File: config.mk
export PLATFORM = asap7
export DESIGN_NAME = p251_inv
export DESIGN_NICKNAME = d
export VERILOG_FILES = /design/src/rtl/p251_inv.sv
export SDC_FILE = /design/constraint.sdc
export NUM_CORES = 1
export LEC_CHECK = 0
export BUFFER_PORTS_ARGS = -buffer_cell BUFx2_ASAP7_75t_R
export CORE_UTILIZATION = 35
export CORNER = BC
export DETAILED_ROUTE_END_ITERATION = 6
export GPL_TIMING_DRIVEN = 0
export PLACE_DENSITY = 0.5
export SLEW_MARGIN = 0
export SYNTH_ARGS = -nofsm -noshare
export SYNTH_HDL_FRONTEND = slang
export SYNTH_SLANG_ARGS = --single-unit
File: constraint.sdc
# times in ps, capacitances in fF
create_clock -name i_clk -period 1540 [get_ports i_clk]
set_input_delay 462 -clock i_clk [delete_from_list [all_inputs] [get_ports i_clk]]
set_output_delay 462 -clock i_clk [all_outputs]
set_load 5 [all_outputs]
File: src/rtl/p251_inv.sv
// GF(251) inverse via Fermat a^249, one square-and-multiply op per clock.
// Optional o_zero output enabled by P251_INV_ZERO_FLAG_EN.
module p251_inv (
  input  logic       i_clk,
  input  logic       i_rst_n,
  input  logic       i_start,
  input  logic [7:0] i_a,
  output logic [7:0] o_c,
  output logic       o_done,
  output logic       o_busy
`ifdef P251_INV_ZERO_FLAG_EN
  ,
  output logic       o_zero
`endif
);

  localparam logic [7:0] EXP = 8'd249;

  typedef enum logic [1:0] {
    IDLE,
    SQR,
    MUL
  } state_t;

  state_t     state, state_nx;
  logic [7:0] r, r_nx;
  logic [7:0] b, b_nx;
  logic [2:0] idx, idx_nx;
  logic [7:0] c_nx;
  logic       done_nx;
  logic       busy_nx;
  logic [7:0] prod;

  // 262 rounds 2^16/251 up, so q can overshoot by one; t then goes negative
  function automatic logic [7:0] mod_mul(input logic [7:0] x,
                                         input logic [7:0] y);
    logic [15:0] p;
    logic [25:0] pq;
    logic [9:0]  q;
    logic [16:0] qm;
    logic [9:0]  t;
    p  = 16'(x) * 16'(y);
    pq = 26'(p) * 26'd262;
    q  = 10'(pq >> 16);
    qm = 17'(q) * 17'd251;
    t  = 10'(17'(p) - qm);
    if (t[9])
      t = t + 10'd251;
    else if (t >= 10'd251)
      t = t - 10'd251;
    return 8'(t);
  endfunction

  assign prod = mod_mul(r, (state == MUL) ? b : r);

  always_comb begin
    state_nx = state;
    r_nx     = r;
    b_nx     = b;
    idx_nx   = idx;
    c_nx     = o_c;
    done_nx  = 1'b0;
    busy_nx  = o_busy;
    unique case (state)
      IDLE: begin
        // a start coincident with o_done is dropped
        if (i_start && !o_done) begin
          b_nx     = (i_a >= 8'd251) ? i_a - 8'd251 : i_a;
          r_nx     = b_nx;
          idx_nx   = 3'd6;
          busy_nx  = 1'b1;
          state_nx = SQR;
        end
      end
      SQR: begin
        r_nx = prod;
        if (EXP[idx]) begin
          state_nx = MUL;
        end else if (idx == 3'd0) begin
          c_nx     = prod;
          done_nx  = 1'b1;
          busy_nx  = 1'b0;
          state_nx = IDLE;
        end else begin
          idx_nx = idx - 3'd1;
        end
      end
      MUL: begin
        r_nx = prod;
        if (idx == 3'd0) begin
          c_nx     = prod;
          done_nx  = 1'b1;
          busy_nx  = 1'b0;
          state_nx = IDLE;
        end else begin
          idx_nx   = idx - 3'd1;
          state_nx = SQR;
        end
      end
      default: state_nx = IDLE;
    endcase
  end

  always_ff @(posedge i_clk or negedge i_rst_n) begin
    if (!i_rst_n) begin
      state  <= IDLE;
      r      <= '0;
      b      <= '0;
      idx    <= '0;
      o_c    <= '0;
      o_done <= 1'b0;
      o_busy <= 1'b0;
    end else begin
      state  <= state_nx;
      r      <= r_nx;
      b      <= b_nx;
      idx    <= idx_nx;
      o_c    <= c_nx;
      o_done <= done_nx;
      o_busy <= busy_nx;
    end
  end

`ifdef P251_INV_ZERO_FLAG_EN
  always_ff @(posedge i_clk or negedge i_rst_n) begin
    if (!i_rst_n)
      o_zero <= 1'b0;
    else if (done_nx)
      o_zero <= (b == 8'd0);
  end
`endif

endmodule

==> metrics.md <==
| Metric | Value |
|---|---|
| Outcome | `complete, no violations` |
| Mapped Cells | `991` |
| Reg2reg setup slack | `106 ps` |
| Worst-path cell with the longest stage delay | `FAx1` |
| Highest routing layer actually used | `M5` |
| Final Skew | `2.376 ps` |
| Crit path max-delay family | `adder cells` |
| # rows | `67` |
| Resize count post-CTS | `0` |
| TritonCTS Buffers | `5` |
| Number of diodes | `0` |
| Die width | `20.21 um` |
| Top cells by area, synth | `FAx1, XNOR2x2, DFFASRHQNx1` |
| Post-synth top area cell | `FAx1` |
| Drt pass-1 iters | `3` |
| Clock Tree Buf Depth | `2` |
| Slew Viols, Final | `0` |
| Post-DRT Antenna Nets | `0` |
| Area overhead of the layout relative to synthesis | `6.609%` |
| Vias in the first global route | `7,844` |
| M3 WL | `1.278 mm` |
| WL final | `2.474 mm` |
| Post-CTS Setup Bufs | `0` |
| Clock slew at reported path FFs | `15 ps` |
| Final Hold Vio Count | `0` |
| Mapped Area | `116.0 um^2` |
| # IOs | `21` |
| CTS tree | `built` |
| Nets | `1,120` |
| Drt via density | `7.186` |
| Initial DRC Count | `150` |
| Commonest non-fill, non-tap cell in the layout | `INVx1` |
| PortBufs | `20` |
| Worst hold path type | `reg2reg` |
| Maxcap violations | `0` |
| Post-synthesis sequential area ratio | `0.1013` |
| Wirelength per Cell | `2.091 um` |
| Mapped Avg Cell Area | `0.1171 um^2` |
| Hold buffers post-CTS | `0` |
| H-tree levels | `2` |
| Crit start category | `register` |
| Share of post-route cells with drive strength above 1 | `0.3603` |
| Most frequent cells in the layout | `INVx1, NOR2x1, XNOR2x2` |
| Fin Setup TNS | `0 ps` |
| First-pass GRT wire length | `3.998 mm` |
| R2r startpoint | `state[1]$_DFFE_PN0P_` |
| Slew of the pin with the lowest slew margin | `131.6 ps` |
| Die H | `20.21 um` |
| #FFs+latches synth | `31` |
| WP data required | `1568 ps` |
| CTS root buf | `BUFx4` |
| Crit-path max FO | `10` |
| Hold endpoint | `o_busy$_DFFE_PN0P_` |
| Starting Density | `0.3535` |
| Worst R2R Path Depth | `54` |
| Synth unique cells | `56` |
| Biggest cell delay along the critical path | `81 ps` |
| Synth top area share | `0.1073` |
| Maximum operating frequency | `0.6972 GHz` |
| Die area | `408.4 um^2` |
| Slew HR | `0.5886` |
| Yosys warnings | `1` |
| Wl on M2 | `1.066 mm` |
| Reg2reg end | `r[3]$_DFFE_PN0P_` |
| Wire length on M4 | `109 um` |
| Period Utilization, post-route | `0.9314` |
| Total gr overflow | `0` |
| All-layer global routing usage | `0.07394` |
| Largest net degree at the start of global routing | `32` |
| Synth async-reset ratio | `1.000` |
| DR DRC count | `0` |
| Fin crit period | `1434 ps` |
| Buf+Inv Stages, Crit Path | `15` |
| Worst path arrival time | `1462 ps` |
| WHS Path Cells | `1` |
| Crit Path Category | `reg2reg` |
| Main synth FF type | `DFFASRHQNx1` |
| Clock Sinks | `31` |
| Worst Setup End Kind | `register` |
| GP Congestion | `0.5754` |
| Vias | `8,501` |
| Core Area | `328.2 um^2` |
| Worst Hold Launch | `o_busy$_DFFE_PN0P_` |
| Worst skew pair latency | `41 ps` |
| Crit-path most repeated cell | `FAx1` |
| RSZ-0062 raised after global routing | `false` |
| Final setup viols | `0` |
| Post-DP HPWL | `2.091 mm` |
through the flow:
stage | hold slack [ps] | std cells | instance area [um^2] | setup slack, ps | utilization
3_5_place_dp | 38.97 | 1175 | 122.7 | 105.5 | 0.3739
4_1_cts | 39.03 | 1183 | 123.7 | 100.2 | 0.3769
6_report | 38.79 | 1183 | 123.7 | 105.6 | 0.3769
3_3_place_gp | 38.43 | 1175 | 122.7 | 106.2 | 0.3739
2_1_floorplan | 37.10 | 1021 | 117.4 | 224.1 | -
5_1_grt | 39.97 | 1183 | 123.7 | 47.78 | 0.3769
cell families after synthesis:
| kind of cell | Yosys count | synth area share |
|---|---|---|
| other | 1 | 0.0003769 |
| AND/OR/NAND/NOR | 372 | 0.3007 |
| adder cells (fa/ha/maj) | 79 | 0.1277 |
| buffers and inverters | 182 | 0.08732 |
| XOR/XNOR | 108 | 0.1509 |
| AO/OA/AOI/OAI | 218 | 0.2318 |
| flip-flops | 31 | 0.1013 |
synth_stat cells, drive strengths merged, types with 22 or more instances:
master / count
BUF: 48
DFFASRHQN: 31
OA21: 35
OR4: 25
FA: 61
NOR2: 77
OR3: 37
AND2: 41
OA211: 25
INV: 134
NAND2: 56
OR2: 42
XNOR2: 87
AND4: 22
AND3: 46
AO21: 68
worst max-delay path by stage:
stage	cells past startpoint	to	start
floorplan	55	r[7]$_DFFE_PN0P_	state[1]$_DFFE_PN0P_
global placement	54	r[3]$_DFFE_PN0P_	state[1]$_DFFE_PN0P_
detailed placement	54	r[3]$_DFFE_PN0P_	state[1]$_DFFE_PN0P_
CTS	54	r[3]$_DFFE_PN0P_	state[1]$_DFFE_PN0P_
global route	54	r[3]$_DFFE_PN0P_	state[1]$_DFFE_PN0P_
finish	54	r[3]$_DFFE_PN0P_	state[1]$_DFFE_PN0P_
per-layer routing:
metal | vias to the layer above | GRT usage
M2 | 4868 | 0.1827
M5 | 0 | 0.007382
M6 | 0 | 0
M3 | 305 | 0.1571
M4 | 16 | 0.008125
M1 | 3312 | -
M7 | - | 0
final cells by class:
cell class,instances,area (um^2)
clock buffer,7,0.9185
multi-input combinational,777,94.11
sequential,31,11.75
tie,31,1.356
buffer,48,4.097
tap,134,3.907
clock inverter,1,0.07290
fill,1788,204.5
inverter,134,6.036
timing repair buffer,20,1.458
registers in the layout, indices dropped and copies added (netlist names):
name,count
state,2
o_busy,1
r,8
o_c,8
idx,3
b,8
o_done,1
Power is not shown: default switching activity piles up to over one toggle a cycle in this logic, so the estimate is an artifact.
